==> config.mk <==
export PLATFORM = ihp-sg13g2
export DESIGN_NAME = seq_tx
export DESIGN_NICKNAME = d
export VERILOG_FILES = /design/src/rtl/seq_tx.sv
export SDC_FILE = /design/constraint.sdc
export NUM_CORES = 1
export LEC_CHECK = 0
export ABC_CLOCK_PERIOD_IN_PS = 1000
export BUFFER_PORTS_ARGS = -buffer_cell sg13g2_buf_4
export CORE_MARGIN = 20
export CORE_UTILIZATION = 35
export DETAILED_ROUTE_END_ITERATION = 10
export PLACE_DENSITY = 0.64
export SETUP_SLACK_MARGIN = 0.4
export SYNTH_ARGS = -nofsm -noshare
export SYNTH_HDL_FRONTEND = slang
export SYNTH_SLANG_ARGS = --single-unit
==> constraint.sdc <==
create_clock -name clk_i -period 1 [get_ports clk_i]
set_input_delay 0.05 -clock clk_i [delete_from_list [all_inputs] [get_ports clk_i]]
set_output_delay 0.05 -clock clk_i [all_outputs]
set_load 0.01 [all_outputs]
==> src/rtl/seq_tx.sv <==
// Serial pattern transmitter: sends a captured W-bit pattern MSB-first, reps times,
// with a programmable idle gap between copies. All outputs are registered.
module seq_tx #(
  parameter int unsigned W  = 4,
  parameter int unsigned CW = 8,
  parameter int unsigned GW = 4
) (
  input  logic          clk_i,
  input  logic          rst_ni,
  input  logic          start_i,
  input  logic          abort_i,
  input  logic [W-1:0]  pattern_i,
  input  logic [CW-1:0] reps_i,
  input  logic [GW-1:0] gap_i,
  output logic          dout_o,
  output logic          dvalid_o,
  output logic          busy_o,
  output logic          done_o,
  output logic [1:0]    st_o
);

  localparam int unsigned IW = $clog2(W);

  localparam logic [1:0] StIdle  = 2'b00;
  localparam logic [1:0] StShift = 2'b01;
  localparam logic [1:0] StGap   = 2'b10;
  localparam logic [1:0] StDone  = 2'b11;

  localparam logic [IW-1:0] IdxTop = IW'(W - 1);

  logic [1:0]    state_q, state_d;
  logic [W-1:0]  shadow_q, shadow_d;
  logic [GW-1:0] gap_len_q, gap_len_d;
  logic [CW-1:0] rep_q, rep_d;
  logic [GW-1:0] gap_cnt_q, gap_cnt_d;
  logic [IW-1:0] idx_q, idx_d;
  logic          dout_q, dout_d;
  logic          dvalid_q, dvalid_d;
  logic          busy_q, busy_d;
  logic          done_q, done_d;

  // Outputs are computed from the current state and registered, so they trail st_o by one cycle.
  always_comb begin
    state_d   = state_q;
    shadow_d  = shadow_q;
    gap_len_d = gap_len_q;
    rep_d     = rep_q;
    gap_cnt_d = gap_cnt_q;
    idx_d     = idx_q;
    dout_d    = 1'b0;
    dvalid_d  = 1'b0;
    done_d    = 1'b0;
    busy_d    = (state_q != StIdle);

    case (state_q)
      StIdle: begin
        if (start_i && !abort_i) begin
          shadow_d  = pattern_i;
          gap_len_d = gap_i;
          rep_d     = reps_i;
          if (reps_i != '0) begin
            state_d = StShift;
            idx_d   = IdxTop;
          end else begin
            state_d = StDone;
          end
        end
      end
      StShift: begin
        dout_d   = shadow_q[idx_q];
        dvalid_d = 1'b1;
        if (idx_q != '0) begin
          idx_d = idx_q - IW'(1);
        end else begin
          if (rep_q != '0) rep_d = rep_q - CW'(1);
          if (rep_q <= CW'(1)) begin
            state_d = StDone;
          end else if (gap_len_q != '0) begin
            state_d   = StGap;
            gap_cnt_d = gap_len_q;
          end else begin
            idx_d = IdxTop;
          end
        end
      end
      StGap: begin
        if (gap_cnt_q != '0) gap_cnt_d = gap_cnt_q - GW'(1);
        if (gap_cnt_q <= GW'(1)) begin
          state_d = StShift;
          idx_d   = IdxTop;
        end
      end
      StDone: begin
        done_d  = 1'b1;
        state_d = StIdle;
      end
      default: state_d = StIdle;
    endcase

    if (abort_i && (state_q != StIdle)) begin
      state_d  = StIdle;
      dout_d   = 1'b0;
      dvalid_d = 1'b0;
      done_d   = 1'b0;
      busy_d   = 1'b0;
    end
  end

  always_ff @(posedge clk_i or negedge rst_ni) begin
    if (!rst_ni) begin
      state_q   <= StIdle;
      shadow_q  <= '0;
      gap_len_q <= '0;
      rep_q     <= '0;
      gap_cnt_q <= '0;
      idx_q     <= '0;
      dout_q    <= 1'b0;
      dvalid_q  <= 1'b0;
      busy_q    <= 1'b0;
      done_q    <= 1'b0;
    end else begin
      state_q   <= state_d;
      shadow_q  <= shadow_d;
      gap_len_q <= gap_len_d;
      rep_q     <= rep_d;
      gap_cnt_q <= gap_cnt_d;
      idx_q     <= idx_d;
      dout_q    <= dout_d;
      dvalid_q  <= dvalid_d;
      busy_q    <= busy_d;
      done_q    <= done_d;
    end
  end

  assign dout_o   = dout_q;
  assign dvalid_o = dvalid_q;
  assign busy_o   = busy_q;
  assign done_o   = done_q;
  assign st_o     = state_q;

endmodule

==> ihp-sg13g2_excerpts/config.mk <==
# From ihp-sg13g2/config.mk (excerpt)
# A value set with ?= is a default, which the design's own settings replace.
export DONT_USE_CELLS += \
sg13g2_lgcp_1 \
sg13g2_sighold \
sg13g2_slgcp_1 \
sg13g2_dfrbp_2
export IO_PLACER_V ?= Metal2
export IO_PLACER_H ?= Metal3
export MIN_ROUTING_LAYER    ?= Metal2
export MAX_ROUTING_LAYER    ?= Metal5
==> ihp-sg13g2_excerpts/tech.lef <==
# From ihp-sg13g2/lef/sg13g2_tech.lef (excerpt)
LAYER Metal2
  TYPE ROUTING ;
  DIRECTION VERTICAL ;
  PITCH 0.48 ;
  WIDTH 0.20 ;
END Metal2
LAYER Metal3
  TYPE ROUTING ;
  DIRECTION HORIZONTAL ;
  PITCH 0.42 ;
  WIDTH 0.20 ;
END Metal3
LAYER Metal4
  TYPE ROUTING ;
  DIRECTION VERTICAL ;
  PITCH 0.48 ;
  WIDTH 0.20 ;
END Metal4
LAYER Metal5
  TYPE ROUTING ;
  DIRECTION HORIZONTAL ;
  PITCH 0.42 ;
  WIDTH 0.20 ;
END Metal5
# From ihp-sg13g2/lef/sg13g2_stdcell.lef (excerpt)
SITE CoreSite
  CLASS CORE ;
  SIZE 0.48 BY 3.78 ;
END CoreSite
==> ihp-sg13g2_excerpts/setRC.tcl <==
# From ihp-sg13g2/setRC.tcl (excerpt)
# Resistance in kohm and capacitance in pF, per um of wire. Final timing uses extracted values instead.
set_layer_rc -layer Metal2 -resistance 2.53519E-03 -capacitance 1.69121E-04
set_layer_rc -layer Metal3 -resistance 1.54329E-03 -capacitance 1.82832E-04
set_layer_rc -layer Metal4 -resistance 6.31424E-04 -capacitance 1.66454E-04
set_layer_rc -layer Metal5 -resistance 6.84051E-04 -capacitance 8.57431E-05
set_wire_rc -signal -resistance 2.07259E-03 -capacitance 1.73072E-04
set_wire_rc -clock -resistance 2.48603E-03 -capacitance 1.44812E-04
==> ihp-sg13g2_excerpts/cells.lib <==
/* Parts of the Liberty data used for synthesis and timing (excerpt, values as in the source).
   Cells: for some kinds of gate, the type with the most total area after synthesis (run 1). Some
   cells of the worst setup path after layout (run 1) are included. Delay tables are given for some
   arcs of that path. Of an arc's conditions, only those that set its delay on the path are kept.
   The other tables are samples, cut to their first index points. Everything else is left out. */
/* ihp-sg13g2/lib/sg13g2_stdcell_typ_1p20V_25C.lib */
library (sg13g2_stdcell_typ_1p20V_25C) {
  delay_model : table_lookup;
  capacitive_load_unit (1,pf);
  leakage_power_unit : "1pW";
  time_unit : "1ns";
  voltage_unit : "1V";
  input_threshold_pct_fall : 50;
  input_threshold_pct_rise : 50;
  nom_temperature : 25;
  nom_voltage : 1.2;
  output_threshold_pct_fall : 50;
  output_threshold_pct_rise : 50;
  slew_lower_threshold_pct_fall : 20;
  slew_lower_threshold_pct_rise : 20;
  slew_upper_threshold_pct_fall : 80;
  slew_upper_threshold_pct_rise : 80;
  operating_conditions (sg13g2_stdcell_typ_1p20V_25C) {
    process : 1;
    temperature : 25;
    voltage : 1.2;
  }
  power_lut_template (POWER_7x7ds1) {
    variable_1 : input_transition_time;
    variable_2 : total_output_net_capacitance;
  }
  lu_table_template (TIMING_DELAY_7x7ds1) {
    variable_1 : input_net_transition;
    variable_2 : total_output_net_capacitance;
  }
  power_lut_template (passive_POWER_7x1ds1) {
    variable_1 : input_transition_time;
  }
  cell (sg13g2_a21o_2) {
    area : 14.5152;
    pin (X) {
      direction : "output";
      function : "((A1*A2)+B1)";
      timing () {
        related_pin : "A1";
        timing_sense : positive_unate;
        timing_type : combinational;
        when : "!B1";
        cell_fall (TIMING_DELAY_7x7ds1) {
          index_1 ("0.0186, 0.0966, 0.174, 0.3294, 0.6408, 1.263, 2.5074");
          index_2 ("0.001, 0.0468, 0.078, 0.1296, 0.216, 0.36, 0.6");
          values ( \
            "0.116168, 0.192407, 0.229488, 0.288029, 0.384164, 0.543484, 0.80847", \
            "0.146876, 0.22352, 0.260912, 0.319453, 0.415567, 0.576012, 0.84003", \
            "0.169711, 0.247857, 0.285371, 0.344156, 0.440368, 0.599791, 0.864857", \
            "0.205754, 0.287643, 0.325571, 0.384699, 0.480992, 0.640391, 0.905415", \
            "0.256918, 0.346314, 0.385336, 0.444917, 0.541327, 0.700833, 0.966044", \
            "0.324614, 0.427211, 0.469355, 0.530949, 0.627191, 0.786319, 1.05097", \
            "0.416294, 0.53964, 0.586544, 0.653373, 0.752429, 0.912478, 1.17771" \
          );
        }
      }
    }
    pin (A1) {
      direction : "input";
      capacitance : 0.00289873;
      rise_capacitance : 0.00286464;
      fall_capacitance : 0.00293283;
    }
    pin (A2) {
      direction : "input";
      capacitance : 0.00289238;
      rise_capacitance : 0.00291945;
      fall_capacitance : 0.00286531;
    }
    pin (B1) {
      direction : "input";
      capacitance : 0.00274853;
      rise_capacitance : 0.00279527;
      fall_capacitance : 0.00270179;
    }
  }
  cell (sg13g2_dfrbpq_1) {
    area : 48.9888;
    cell_leakage_power : 510.516;
    pin (Q) {
      direction : "output";
      function : "IQ";
    }
    pin (CLK) {
      direction : "input";
      capacitance : 0.00276968;
      rise_capacitance : 0.00296935;
      fall_capacitance : 0.00253673;
      internal_power () {
        rise_power (passive_POWER_7x1ds1) {
          index_1 ("0.0186, 0.0966");
          values ( \
            "0.0110468, 0.0106605" \
          );
        }
      }
    }
    pin (D) {
      direction : "input";
      capacitance : 0.00141962;
      rise_capacitance : 0.00140953;
      fall_capacitance : 0.00142972;
    }
    pin (RESET_B) {
      direction : "input";
      capacitance : 0.00508666;
      rise_capacitance : 0.00509659;
      fall_capacitance : 0.00507838;
    }
    ff (IQ,IQN) {
      clear : "RESET_B'";
      clocked_on : "CLK";
      next_state : "D";
    }
  }
  cell (sg13g2_mux2_1) {
    area : 18.144;
    cell_leakage_power : 246.339;
    pin (X) {
      direction : "output";
      function : "(!S*A0)+(S*A1)";
    }
    pin (A0) {
      direction : "input";
      capacitance : 0.00278055;
      rise_capacitance : 0.00282301;
      fall_capacitance : 0.00273808;
    }
    pin (A1) {
      direction : "input";
      capacitance : 0.00288461;
      rise_capacitance : 0.0029269;
      fall_capacitance : 0.00284232;
    }
    pin (S) {
      direction : "input";
      capacitance : 0.00505031;
      rise_capacitance : 0.00509659;
      fall_capacitance : 0.00500403;
    }
  }
  cell (sg13g2_nor2_1) {
    area : 7.2576;
    cell_leakage_power : 82.9235;
    pin (Y) {
      direction : "output";
      function : "!(A+B)";
    }
    pin (A) {
      direction : "input";
      capacitance : 0.00304068;
      rise_capacitance : 0.00301218;
      fall_capacitance : 0.00306918;
    }
    pin (B) {
      direction : "input";
      capacitance : 0.00291906;
      rise_capacitance : 0.00299277;
      fall_capacitance : 0.00284534;
    }
  }
  cell (sg13g2_o21ai_1) {
    area : 9.072;
    cell_leakage_power : 126.64;
    pin (Y) {
      direction : "output";
      function : "!((A1+A2)*B1)";
      internal_power () {
        related_pin : "B1";
        rise_power (POWER_7x7ds1) {
          index_1 ("0.0186, 0.0966");
          index_2 ("0.001, 0.0234, 0.039");
          values ( \
            "0.00172614, 0.00224959, 0.00224182", \
            "0.00156982, 0.00200902, 0.00204874" \
          );
        }
      }
    }
    pin (A1) {
      direction : "input";
      capacitance : 0.00337155;
      rise_capacitance : 0.00346418;
      fall_capacitance : 0.00327892;
    }
    pin (A2) {
      direction : "input";
      capacitance : 0.0033406;
      rise_capacitance : 0.00352754;
      fall_capacitance : 0.00315366;
    }
    pin (B1) {
      direction : "input";
      capacitance : 0.00320963;
      rise_capacitance : 0.00329962;
      fall_capacitance : 0.00311964;
    }
  }
  cell (sg13g2_or4_1) {
    area : 14.5152;
    pin (X) {
      direction : "output";
      function : "(A+B+C+D)";
      timing () {
        related_pin : "B";
        timing_sense : positive_unate;
        timing_type : combinational;
        cell_fall (TIMING_DELAY_7x7ds1) {
          index_1 ("0.0186, 0.0966, 0.174, 0.3294, 0.6408, 1.263, 2.5074");
          index_2 ("0.001, 0.0234, 0.039, 0.0648, 0.108, 0.18, 0.3");
          values ( \
            "0.181325, 0.268258, 0.309495, 0.371542, 0.469797, 0.630878, 0.897487", \
            "0.207851, 0.294941, 0.336359, 0.39829, 0.496781, 0.65741, 0.924235", \
            "0.227657, 0.315357, 0.35701, 0.419156, 0.517663, 0.678368, 0.945088", \
            "0.258387, 0.349032, 0.391333, 0.45422, 0.553224, 0.714335, 0.981001", \
            "0.302247, 0.398725, 0.442148, 0.507058, 0.606433, 0.768389, 1.03559", \
            "0.357029, 0.466293, 0.512459, 0.57855, 0.680087, 0.842298, 1.10993", \
            "0.432133, 0.563084, 0.615348, 0.686853, 0.790873, 0.955316, 1.22272" \
          );
        }
      }
    }
    pin (A) {
      direction : "input";
      capacitance : 0.00258785;
      rise_capacitance : 0.00260102;
      fall_capacitance : 0.00257468;
    }
    pin (B) {
      direction : "input";
      capacitance : 0.00249715;
      rise_capacitance : 0.00253225;
      fall_capacitance : 0.00246206;
    }
    pin (C) {
      direction : "input";
      capacitance : 0.00246439;
      rise_capacitance : 0.00251537;
      fall_capacitance : 0.00241342;
    }
    pin (D) {
      direction : "input";
      capacitance : 0.00238229;
      rise_capacitance : 0.00248657;
      fall_capacitance : 0.00227801;
    }
  }
}
### Word level (Yosys, flattened, before mapping)

Cells that the tools add are included.

* magnitude comparators: 3
* equality and inequality tests: 17
* add/subtract/negate cells: 3
* muxes and demuxes: 33
* reduce and logical (&&, ||, !) cells: 18

Operators with widths (count)
* $mux W2: 13
* $mux W8: 3
* $mux W4: 4
* $ne A2 B2 Y1 const B: 8
* $pmux W8 S2: 1
* $reduce_bool A8 Y1: 2
* $ne A3 B3 Y1 const B: 5
* $le A8 B1 Y1 const B: 1
* $mux W1: 8
* $pmux W2 S4: 1
* $pmux W4 S2: 1
* $reduce_and A4 Y1: 2
* $reduce_bool A2 Y1: 4
* $reduce_bool A4 Y1: 2
* $sub A8 B1 Y8 const B: 1
* $pmux W2 S3: 1
* $reduce_and A6 Y1: 1
* $reduce_and A5 Y1: 1
* $eq A2 B2 Y1 const B: 2
* $le A4 B1 Y1 const B: 1
* $ne A4 B4 Y1 const B: 1
* $sub A4 B1 Y4 const B: 1
* $lt A2 B3 Y1 const B: 1
* $reduce_bool A3 Y1: 1
* 7 further kinds: 8

* output and inout bits: 6
* logic and storage cells: 84
* flip-flop bits (word level): 28
* input port bits: 20

### Logic depth before layout (Yosys ltp)

Gate-level depths: netlist (run 1).

* depth in word-level cells: 6
* mapped depth: 7
* mapped depth without buffers: 5

### Least setup slack after synthesis (run 1)

OpenSTA, ideal clock, no wires.

* kind: flip-flop to flip-flop
* start point: register rep_q[3]
* end point: register rep_q[4]
* path buffers: 2
* setup slack: -0.032 ns
* required time: 0.862 ns
* arrival time: 0.894 ns
* clock period less this slack: 1.032 ns
* setup time: 0.138 ns
* cell stages (with the launch flop): 7
* cell sequence: dfrbpq_1 > or4_1 > buf_4 > or2_1 > a21o_1 > buf_4 > a221oi_1

* longest elaborated chain between the ends: 4
* elaborated cells on any way between the ends: 7
* classes of those cells: add/sub (1); eq/ne (1); mux (3); reduce/logical (2)

RTL lines
* start, declared: line 34 `logic [CW-1:0] rep_q, rep_d;`
* start signal, assigned: line 125 `rep_q <= rep_d;`
* $sub A8 B1 Y8: line 75 `if (rep_q != '0) rep_d = rep_q - CW'(1);`
* $mux W8: line 75
* $mux W8: line 72 `if (idx_q != '0) begin`
* $pmux W8 S2: line 55 `case (state_q)`

Several ways; a longest one is shown, not always the timed one. The select of a mux whose other input is x is not followed.
A chain may end at the register's enable or synchronous reset.

### Worst setup path in the final report (run 1)

* start point: register rep_q[2]
* end point: register rep_q[4]

Same word-level chain as after synthesis.

### Use of the excerpt's cells after synthesis (run 1)

Instances and area
* dfrbpq_1: count 28, total area 1371.7 um2
* o21ai_1: count 16, total area 145.2 um2
* nor2_1: count 18, total area 130.6 um2
* mux2_1: count 7, total area 127.0 um2
* or4_1: count 3, total area 43.5 um2
* other types (25): count 98, total area 988.7 um2
* all cells: count 170, total area 2806.7 um2

### Cell delays on the worst setup path of the routed design (run 1)

Extracted parasitics: loads include the wires, and delays are computed at the effective capacitance, not at the whole load.

* kind: flip-flop to flip-flop
* launch clock arrival: 0.1914 ns

Arcs
* dfrbpq_2: timing arc CLK -> Q, transitions rise -> fall, input wire delay 0.0000 ns, slew at the input 0.0470 ns, fanout 3, load capacitance 0.0098 pF, arc delay 0.1924 ns
* or4_1: timing arc B -> X, transitions fall -> fall, input wire delay 0.0000 ns, slew at the input 0.0288 ns, fanout 4, load capacitance 0.0139 pF, arc delay 0.2347 ns
* or2_1: timing arc B -> X, transitions fall -> fall, input wire delay 0.0001 ns, slew at the input 0.0766 ns, fanout 3, load capacitance 0.0174 pF, arc delay 0.1576 ns
* a21o_2: timing arc A1 -> X, transitions fall -> fall, input wire delay 0.0002 ns, slew at the input 0.0705 ns, fanout 7, load capacitance 0.0366 pF, arc delay 0.1958 ns
* a221oi_1: timing arc B2 -> Y, transitions fall -> rise, input wire delay 0.0002 ns, slew at the input 0.0821 ns, fanout 1, load capacitance 0.0026 pF, arc delay 0.1448 ns

* arrival time: 1.1171 ns
* required time: 1.0565 ns
* setup slack: -0.0607 ns

==> results.md, run 1 <==
* GPL Wtd Cong at approximately 0.50
* Final WL at about 6100 um
* # setup viols final at 10
* CP Data Required Time at around 1.1 ns
* GRT Util Overall at ~5%
* Row count at 22
* DIE AREA at 16780 um^2
* Pre-antenna DRT Iters at 4
* Setup Crit Path Kind: reg -> reg
* Final hold vios at 0
* Total of max-cap violations at 0
* # IOs at 26
* Area Overhead vs Synth at 43.50%
* Leak pwr at approximately 240 nW
* Drt drc at 0
* Detailed placement HPWL at between 4000 and 5000 um
* IO Port Bufs at 25
* Vias per cell at between 6 and 7
* Worst-path fanout max at 7
* Syn Inst Count at 170
* Worst hold path stage count at 3
* Crit. path cell count at 4
* Sink Count at 28
* Fin crit share at 106.1%
* First-pass GRT wire length at 9360 um
* Violated checks: setup timing
* # hold bufs at CTS at 0
* Reg clk slew, reported paths at 0.05 ns
* Fillers at about 420
* Critical Path Sink Type: flip-flop
* Largest stage delay on the critical path at 0.23 ns
* Die Wd at about 130 um
* Final worst slack at -0.06066 ns
* Initial antenna violation count at 0
* Yosys top cell area share at a little under 50%
* Worst skew pair latency at 0.19 ns
* HP Class: in -> reg
* Final Skew at 0.003547 ns
* Final ANT Viol Nets at 0
* Cell family contributing the most delay on the critical path: simple AND/OR/NAND/NOR gates
* Minimum clock period at between 1 and 1.5 ns
* CTS Buf Count at 5
* Outcome: finished, violations left
* Syn avg cell area at roughly 17 um^2
* Seq cells post-synth at 28
* DR iter-0 viols at approximately 60
* CP Cell Sequence: or4_1 -> or2_1 -> a21o_2 -> a221oi_1
* Share of cells above drive strength 1 at 30.35%
* Slowest CP cell: or4_1
* Worst Setup Start Kind: flip-flop
* RSZ-0062 raised after global routing: true
* DP Cell Count at 230
* CTS tree: built
* Reg2Reg Setup Slack at -0.06 ns
* Ant diodes at 0
* Max frequency at 942.8 MHz
* Vias in the first global route at between 1500 and 2000
* Root buffer selected by CTS: buf_4
* Count of different cell masters after synthesis at 30
* Yosys warnings at 1
* Max-slew violations at 0
* Crit path arrival time at ~1.1 ns
* Worst-case reg-to-reg path depth at 4
* Grt total ovfl at 0
* Worst rel slew slack at slightly above 90%
* Die Y at about 130 um
* Worst-Margin Slew at 0.2091 ns
* Max VDD drop at 5340 uV
* Top-count cell post-synth: dfrbpq_1
* Largest net degree at the start of global routing at 9
* Clock buffer depth at 2
* Initial Utilization at between 30% and 40%
* Sequential area share after synthesis at 48.87%
* Post-Syn Area at 2807 um^2
* Vias at roughly 1600
* CP bufs+invs at 0
* Biggest area consumer among synthesized cells: dfrbpq_1
* Syn Nets at between 150 and 200
* Final Instance Count excl. Fillers at between 200 and 300
* Top_reg_cell synth: dfrbpq_1
* Max-fanout violation count at 0
* Most frequent cells after synthesis: dfrbpq_1, nor2_1, o21ai_1
* Well Taps at 0
* Fin Setup TNS at -0.3301 ns
* Core ar. at ~7400 um^2
* Area contributors post-synth: dfrbpq_1, o21ai_1, nor2_1
* Avg WL per Cell at 23.55 um
* Clock H-tree levels at 2
* Nets at between 200 and 300
* Pwr dens at 1013 nW/um^2
==> logic make-up after synthesis <==
logic type	after synthesis	share of synthesized area [%]
xor gates and xnor gates	2	1.034
DFF	28	48.87
AOI/OAI and AO/OA	39	14.35
buffers and inverters	19	5.172
muxes	8	5.883
and+or+nand+nor	74	24.69
==> flip-flops by register name, indices dropped and copies added (netlist names) <==
name       cells
dvalid_o       1
shadow_q       4
busy_o         1
dout_o         1
gap_len_q      4
rep_q          8
st_o           2
gap_cnt_q      4
idx_q          2
done_o         1
==> layer usage <==
layer	wire [um]	vias up	part of all wire [%]	track usage [%]
Metal1	-	808	-	-
Metal2	3101	697	51	11.91
Metal3	2798	50	46	8.512
Metal4	153	0	2.5	0.02883
Metal5	0	-	0	0
==> cells in the final DEF (no fill, tap or decap), types with 7 or more instances in the layout <==
cell type and instances:
dfrbpq_1 21, nor2_1 10, inv_1 11, buf_8 8, buf_4 28, nor2_2 8
buf_2 10, dfrbpq_2 7, nand2_1 8, buf_1 45, o21ai_1 16, a21oi_1 9
mux2_1 7
==> worst reg2reg max path, stage delays in order, from the launching register on <==
cell and delay [ns]:
dfrbpq_2 0.19, or4_1 0.23, or2_1 0.16, a21o_2 0.20, a221oi_1 0.14
==> layout make-up <==
cell class / instances / area, um^2 / share of cell area (%)
Clock buffer: 8 / 94.35 / 2.342
Inverter: 11 / 59.88 / 1.486
Multi-Input combinational cell: 123 / 1390 / 34.50
Sequential cell: 28 / 1384 / 34.37
Timing Repair Buffer: 87 / 1100 / 27.30
==> stage by stage <==
step / area, um^2 / utilization (%) / power [mW] / hold slack [ns] / worst slack (ns)
6_report: 4028 / 54.25 / 4.079 / 0.01383 / -0.06066
5_1_grt: 4028 / 54.25 / 4.287 / 0.01238 / -0.1124
4_1_cts: 3868 / 52.10 / 3.975 / 0.006766 / -0.02401
3_5_place_dp: 3467 / 46.70 / 3.340 / 0.2213 / -0.03711
3_3_place_gp: 3467 / 46.70 / 3.328 / 0.2216 / -0.01730
2_1_floorplan: 2863 / - / 2.933 / 0.1059 / -0.03150
==> power by group <==
| part | internal [mW] | total, mW | switching (mW) |
|---|---|---|---|
| clock | 0.219 | 0.451 | 0.232 |
| combinational | 0.754 | 1.39 | 0.636 |
| sequential | 2.05 | 2.24 | 0.186 |
==> repair_timing <==
action,4_1_cts,5_1_grt
gates resized for setup,29,14
setup buffers,13,6
pin swaps,11,3
setup endpoints to repair,30,30
==> path summary, 6_finish.rpt <==
| kind | from | to |
|---|---|---|
| worst max-delay path | rep_q[2] | rep_q[4] |
| worst min-delay path | gap_i[0] | gap_len_q[0] |
| worst max register to register | rep_q[2] | rep_q[4] |
| worst min register to register | shadow_q[3] | shadow_q[3] |
| max in group asynchronous | rst_ni | dout_o |
| min in group asynchronous | rst_ni | shadow_q[0] |
Power figures use the tool's default switching activity.
==> inputs of run 2 (changes only) <==
ABC_AREA = 1   (was unset)
ABC_CLOCK_PERIOD_IN_PS = 900   (was 1000)
clock period = 0.9 ns   (was 1 ns; I/O delays follow)
==> results.md, run 2 <==
* First-pass GRT wire length at approximately 9500 um
* Post-Syn Area at between 2000 and 3000 um^2
* Worst rel slew slack at between 90% and 100%
* # setup viols final at 22
* Largest net degree at the start of global routing at 9
* Worst hold path stage count at 3
* Slowest CP cell: dfrbpq_2
* Vias per cell at between 5 and 6
* Clock H-tree levels at 2
* Largest stage delay on the critical path at around 0.21 ns
* CTS tree: built
* DR iter-0 viols at 87
* Initial Utilization at between 30 and 40%
* Post-DP Area at 3629 um^2
* Clock network power share at about 9%
* Pwr dens at roughly 1400 nW/um^2
* Core ar. at roughly 7800 um^2
* Comb pwr share at 44.3%
* Vias in the first global route at between 1500 and 2000
* Internal at about 3.9 mW
* Syn Nets at between 200 and 250
* Hold endpoint: gap_len_q[1]
* Pre-antenna DRT Iters at 4
* Area Overhead vs Synth at 38.40%
* Hold_sp: gap_i[1]
* Row count at 23
* CP Cell Sequence: inv_2 -> nor2_2 -> buf_2 -> o21ai_1 -> nand2_1 -> a21oi_1 -> nand2_1 -> nand2_1 -> nand2_1
* RSZ-0062 raised after global routing: true
* Worst-path fanout max at 4
* Final worst slack at -0.08059 ns
* Crit-path most repeated cell: nand2_1
* Violated checks: setup timing
* Worst Setup Start Kind: flip-flop
* Vias at between 1500 and 2000
* CP Data Required Time at slightly below 1 ns
* Share of cells above drive strength 1 at a little under a quarter
* Psw at roughly 1.8 mW
* IO Port Bufs at 25
* Commonest non-fill, non-tap cell in the layout: buf_1
* Setup Crit Path Kind: reg -> reg
* Biggest area consumer among synthesized cells: dfrbpq_1
* Max-fanout violation count at 0
* Avg WL per Cell at 18.65 um
* Reg with most FFs: rep_q
* Ant diodes at 0
* Count of different cell masters after synthesis at 20
* Die Y at roughly 130 um
* HP Class: in -> reg
* Yosys warnings at 1
* Worst-Margin Slew at approximately 0.22 ns
* Syn Inst Count at 212
* Sequential area share after synthesis at between 40% and 50%
* Minimum clock period at between 0.9 and 1 ns
* Most frequent cells after synthesis: nand2_1, nor2_1, dfrbpq_1
* Max frequency at roughly 1000 MHz
* Reg clk slew, reported paths at 0.05 ns
* Leak pwr at 265.3 nW
* Sw Ratio at a little under a third
* Fillers at between 400 and 500
* DP Cell Count at between 200 and 300
* Yosys top cell area share at around 48%
* Final ANT Viol Nets at 0
* Root buffer selected by CTS: buf_4
* Drt drc at 0
* Reg2Reg Setup Slack at -0.08 ns
* Final Skew at roughly 0.0054 ns
* CTS Buf Count at 5
* Max VDD drop at 10850 uV
* DIE AREA at about 17000 um^2
* Initial antenna violation count at 0
* Final WL at between 5000 and 6000 um
* Reg power frac at 46.7%
* Detailed placement HPWL at ~4400 um
* Top-count cell post-synth: nand2_1
* Outcome: finished, violations left
* Reg2Reg Capture Point: st_o[0]
* GRT Util Overall at under 10%
* Worst-case reg-to-reg path depth at 9
* Total of max-cap violations at 0
* Worst r2r src: st_o[0]
* Syn avg cell area at about 14 um^2
* Sink Count at 28
* Fin crit share at 109.0%
* Area contributors post-synth: dfrbpq_1, nand2_1, nor2_1
* # IOs at 26
* Top_reg_cell synth: dfrbpq_1
* Grt total ovfl at 0
* Final Instance Count excl. Fillers at about 310
* Max-slew violations at 0
* Largest register FFs at 8
* GPL Wtd Cong at between 0.5 and 0.6
* Crit path arrival time at 1.06 ns
* Worst skew pair latency at ~0.20 ns
* Clock buffer depth at 2
* Final Cell Area at between 3000 and 4000 um^2
* Critical Path Sink Type: flip-flop
* Commonest cells after routing, fill and taps aside: buf_1, nand2_1, buf_4
* Hold slack at slightly below 0.009 ns
* Seq cells post-synth at 28
* Die Wd at 130.7 um
* Nets at between 300 and 400
* Final hold vios at 0
* Well Taps at 0
-- run 2: changes by cell type in the layout (fill, tap and decap cells not counted), sizes merged, moves of 4 or more --
cell,previous run,this run
inv,11,27
nor3,5,1
nand3,5,12
nor4,7,0
nor2b,6,0
and2,4,0
a221oi,5,0
a21oi,10,16
nand2,9,51
nor2,18,36
-- run 2: critical path, delay by kind of cell, from the launching register on --
kind	cells	cell delay, ns
AND/OR/NAND/NOR	5	0.35
AO/OA/AOI/OAI	2	0.16
flip-flops	1	0.21
buffers and inverters	2	0.15
-- run 2: timing repair --
action                                  CTS  global route
hold buffers                              1             0
setup buffers                             7             5
endpoints found under the hold margin     2             0
pin swaps                                12            11
gates resized for setup                  20            12
endpoints found under the setup margin   34            34
-- run 2: final cells by class --
class	instances	area [um^2]	share of cell area, %
multi-input cells	154	1388	34.85
flip-flops and latches	28	1377	34.58
inverters	27	156.0	3.918
repair buffers	91	974.3	24.46
clock buffers	7	87.09	2.187
-- run 2: kinds of logic after synthesis --
group | Yosys count | share of synthesized area, %
multiplexers | 4 | 2.522
XOR/XNOR | 1 | 0.5044
AO/OA/AOI/OAI | 36 | 11.54
flip-flops | 28 | 47.67
AND/OR/NAND/NOR | 113 | 31.21
buffers and inverters | 30 | 6.557
-- run 2: metrics by stage --
stage / setup TNS [ns] / setup WS [ns] / total power, mW / util [%]
CTS: -0.8072 / -0.06771 / 5.493 / 49.68
floorplan: -0.2885 / -0.05637 / 3.894 / -
finish: -1.018 / -0.08059 / 5.618 / 50.76
global placement: -0.4562 / -0.04965 / 4.756 / 46.25
global route: -2.632 / -0.1574 / 6.013 / 50.76
detailed placement: -0.7945 / -0.05976 / 4.796 / 46.25
-- run 2: how the worst max path moves through the flow --
stage	start	to	slack, ns	depth (start not counted)
finish	st_o[0]	st_o[0]	-0.08	9
global route	st_o[0]	rep_q[1]	-0.16	9
CTS	st_o[0]	rep_q[7]	-0.07	8
detailed placement	st_o[0]	rep_q[6]	-0.06	8
global placement	st_o[0]	gap_cnt_q[0]	-0.05	9
floorplan	st_o[0]	rep_q[4]	-0.06	8
-- run 2: power groups by stage --
stage | Combinational [mW] | Clock (mW) | Sequential [mW]
2_1_floorplan | 1.22 | 0 | 2.68
4_1_cts | 2.36 | 0.518 | 2.62
5_1_grt | 2.79 | 0.559 | 2.66
3_5_place_dp | 2.16 | 0 | 2.63
6_report | 2.49 | 0.507 | 2.62
3_3_place_gp | 2.14 | 0 | 2.61
-- run 2: layer usage --
metal	part of all wire [%]	vias up	wire, um	GRT usage (%)
Metal1	-	884	-	-
Metal2	55	652	3126	12.48
Metal3	42	33	2377	7.461
Metal4	3.9	0	223	0
Metal5	0	-	0	0
==> inputs of run 3 (changes only) <==
CORE_UTILIZATION = 51   (was 35)
PLACE_DENSITY = 0.85   (was 0.64)
==> results.md, run 3 (synthesis gave the netlist of run 2 again) <==
* Outcome: finished, violations left
* Violated checks: setup timing
* Commonest non-fill, non-tap cell in the layout: buf_1
* Worst-path fanout max at 4
* Slowest CP cell: dfrbpq_2
* GR Util Metal2 at around 16%
* Grt total ovfl at 0
* Max frequency at 1022 MHz
* GRT Util Overall at between 6 and 7%
* Final Util at between 70% and 80%
* DIE AREA at 13250 um^2
* Metal3 Usage GRT at under 10%
* Worst-case reg-to-reg path depth at 9
* Fillers at between 200 and 250
* Largest net degree at the start of global routing at 9
* Row count at 19
* HP Class: in -> reg
* Max-fanout violation count at 0
* Area Overhead vs Synth at 39.09%
* Pre-antenna DRT Iters at 4
* Sink Count at 28
* Final worst slack at -0.07865 ns
* CP Data Required Time at around 0.98 ns
* Max-slew violations at 0
* Worst hold path stage count at 3
* Final Instance Count excl. Fillers at 300
* Final WL at ~5800 um
* Detailed placement HPWL at between 4000 and 5000 um
* Nets at between 300 and 400
* Psw at 1.820 mW
* Multi-input gate area at 1437 um^2
* Sequential cell area at 1375 um^2
* Reg clk slew, reported paths at about 0.05 ns
* DR iter-0 viols at 113
* Vias at ~1700
* Hold_sp: gap_i[3]
* CTS Buf Count at 5
* Worst-Margin Slew at approximately 0.22 ns
* Leak pwr at around 120 nW
* Metal4 Use GR at 0%
* Clock H-tree levels at 2
* Internal at slightly below 4 mW
* Final hold vios at 0
* Sw Ratio at 31.91%
* Well Taps at 0
* Reg2Reg Setup Slack at -0.08 ns
* GPL Wtd Cong at between 0.4 and 0.5
* Ant diodes at 0
* Final Skew at approximately 0.0073 ns
* Die Wd at 115.1 um
* Pwr dens at around 1400 nW/um^2
* Reg2Reg Capture Point: idx_q[1]
* # IOs at 26
* Crit path arrival time at 1.06 ns
* Reg with most FFs: rep_q
* Commonest cells after routing, fill and taps aside: buf_1, nand2_1, dfrbpq_1, buf_4, nor2_1
* Fin crit share at 108.7%
* # setup viols final at 19
* Worst r2r src: st_o[0]
* Root buffer selected by CTS: buf_4
* Max VDD drop at 22770 uV
* Worst Setup Start Kind: flip-flop
* Critical Path Sink Type: flip-flop
* Vias in the first global route at 1562
* Clock network power share at around 9%
* Initial antenna violation count at 0
* Core ar. at 5378 um^2
* Final ANT Viol Nets at 0
* Comb pwr share at between 40% and 50%
* Minimum clock period at 0.9787 ns
* Initial Utilization at between 50% and 60%
* Die Y at about 120 um
* CP Cell Sequence: inv_2 -> nor2_2 -> buf_2 -> o21ai_1 -> buf_1 -> buf_1 -> buf_1 -> a21oi_2 -> a21oi_2
* Gr busiest metal: Metal2
* Largest register FFs at 8
* IO Port Bufs at 25
* Crit-path most repeated cell: buf_1
* Worst rel slew slack at 91.04%
* Total of max-cap violations at 0
* Vias per cell at roughly 5.5
* Reg power frac at a little under half
* First-pass GRT wire length at ~9000 um
* Clock buffer depth at 2
* Hold endpoint: gap_len_q[3]
* CTS tree: built
* Largest stage delay on the critical path at about 0.21 ns
* RSZ-0062 raised after global routing: true
* Worst skew pair latency at roughly 0.20 ns
* Share of cells above drive strength 1 at roughly 28%
* Avg WL per Cell at around 19 um
* Drt drc at 0
* Setup Crit Path Kind: reg -> reg
* DP Cell Count at 276
==> run 3: changes by cell type in the layout (fill, tap and decap cells not counted), moves of 3 or more <==
cell | before | now
a21oi_1 | 12 | 9
a21oi_2 | 4 | 7
buf_1 | 54 | 45
nand2_1 | 45 | 37
nand2_2 | 6 | 14
==> run 3: worst max path at each step <==
stage,start,endpoint,cells after the start
2_1_floorplan,st_o[0],rep_q[4],8
4_1_cts,st_o[0],gap_cnt_q[1],9
3_5_place_dp,st_o[0],gap_cnt_q[1],9
3_3_place_gp,st_o[0],gap_cnt_q[0],9
6_report,st_o[0],idx_q[1],9
5_1_grt,st_o[0],rep_q[4],8
==> run 3: area by class of cell <==
cell class              instances  share of cell area [%]
clock buffers                   8                   2.357
flip-flops and latches         28                   34.36
multi-input cells             154                   35.90
inverters                      27                   3.989
repair buffers                 83                   23.39
==> run 3: repair_timing <==
action / 4_1_cts / 5_1_grt
hold buffers: 2 / 0
gates resized for setup: 16 / 29
hold endpoints to repair: 1 / 0
setup endpoints to repair: 34 / 34
setup buffers: 6 / 8
pin swaps: 12 / 16
==> run 3: power groups by stage <==
stage	clock, mW	sequential, mW	combinational, mW
global placement	0	2.63	1.99
global route	0.559	2.67	2.82
CTS	0.524	2.62	2.23
finish	0.513	2.63	2.55
floorplan	0	2.68	1.22
detailed placement	0	2.64	2.03
==> run 3: worst max-delay path: cells and delay by family (launching register included) <==
kind,cells,cell delay [ns]
AND/OR/NAND/NOR,1,0.07
buffers and inverters,5,0.37
flip-flops,1,0.21
AO/OA/AOI/OAI,3,0.20
==> run 3: metrics by stage <==
stage / TNS, ns / hold slack, ns / power (mW) / setup slack [ns] / area, um^2
floorplan: -0.2885 / 0.1009 / 3.894 / -0.05637 / 2892
global placement: -0.2617 / 0.2024 / 4.617 / -0.03799 / 3551
detailed placement: -0.4461 / 0.2035 / 4.673 / -0.05487 / 3551
CTS: -0.4321 / 0.009983 / 5.372 / -0.05229 / 3825
global route: -2.205 / 0.01310 / 6.049 / -0.1460 / 4003
finish: -0.8462 / 0.01760 / 5.702 / -0.07865 / 4003
==> run 3: metal layers <==
layer	wire length, um	up-vias
Metal2	3248	745
Metal1	-	871
Metal4	244	0
Metal3	2345	43
Metal5	0	-
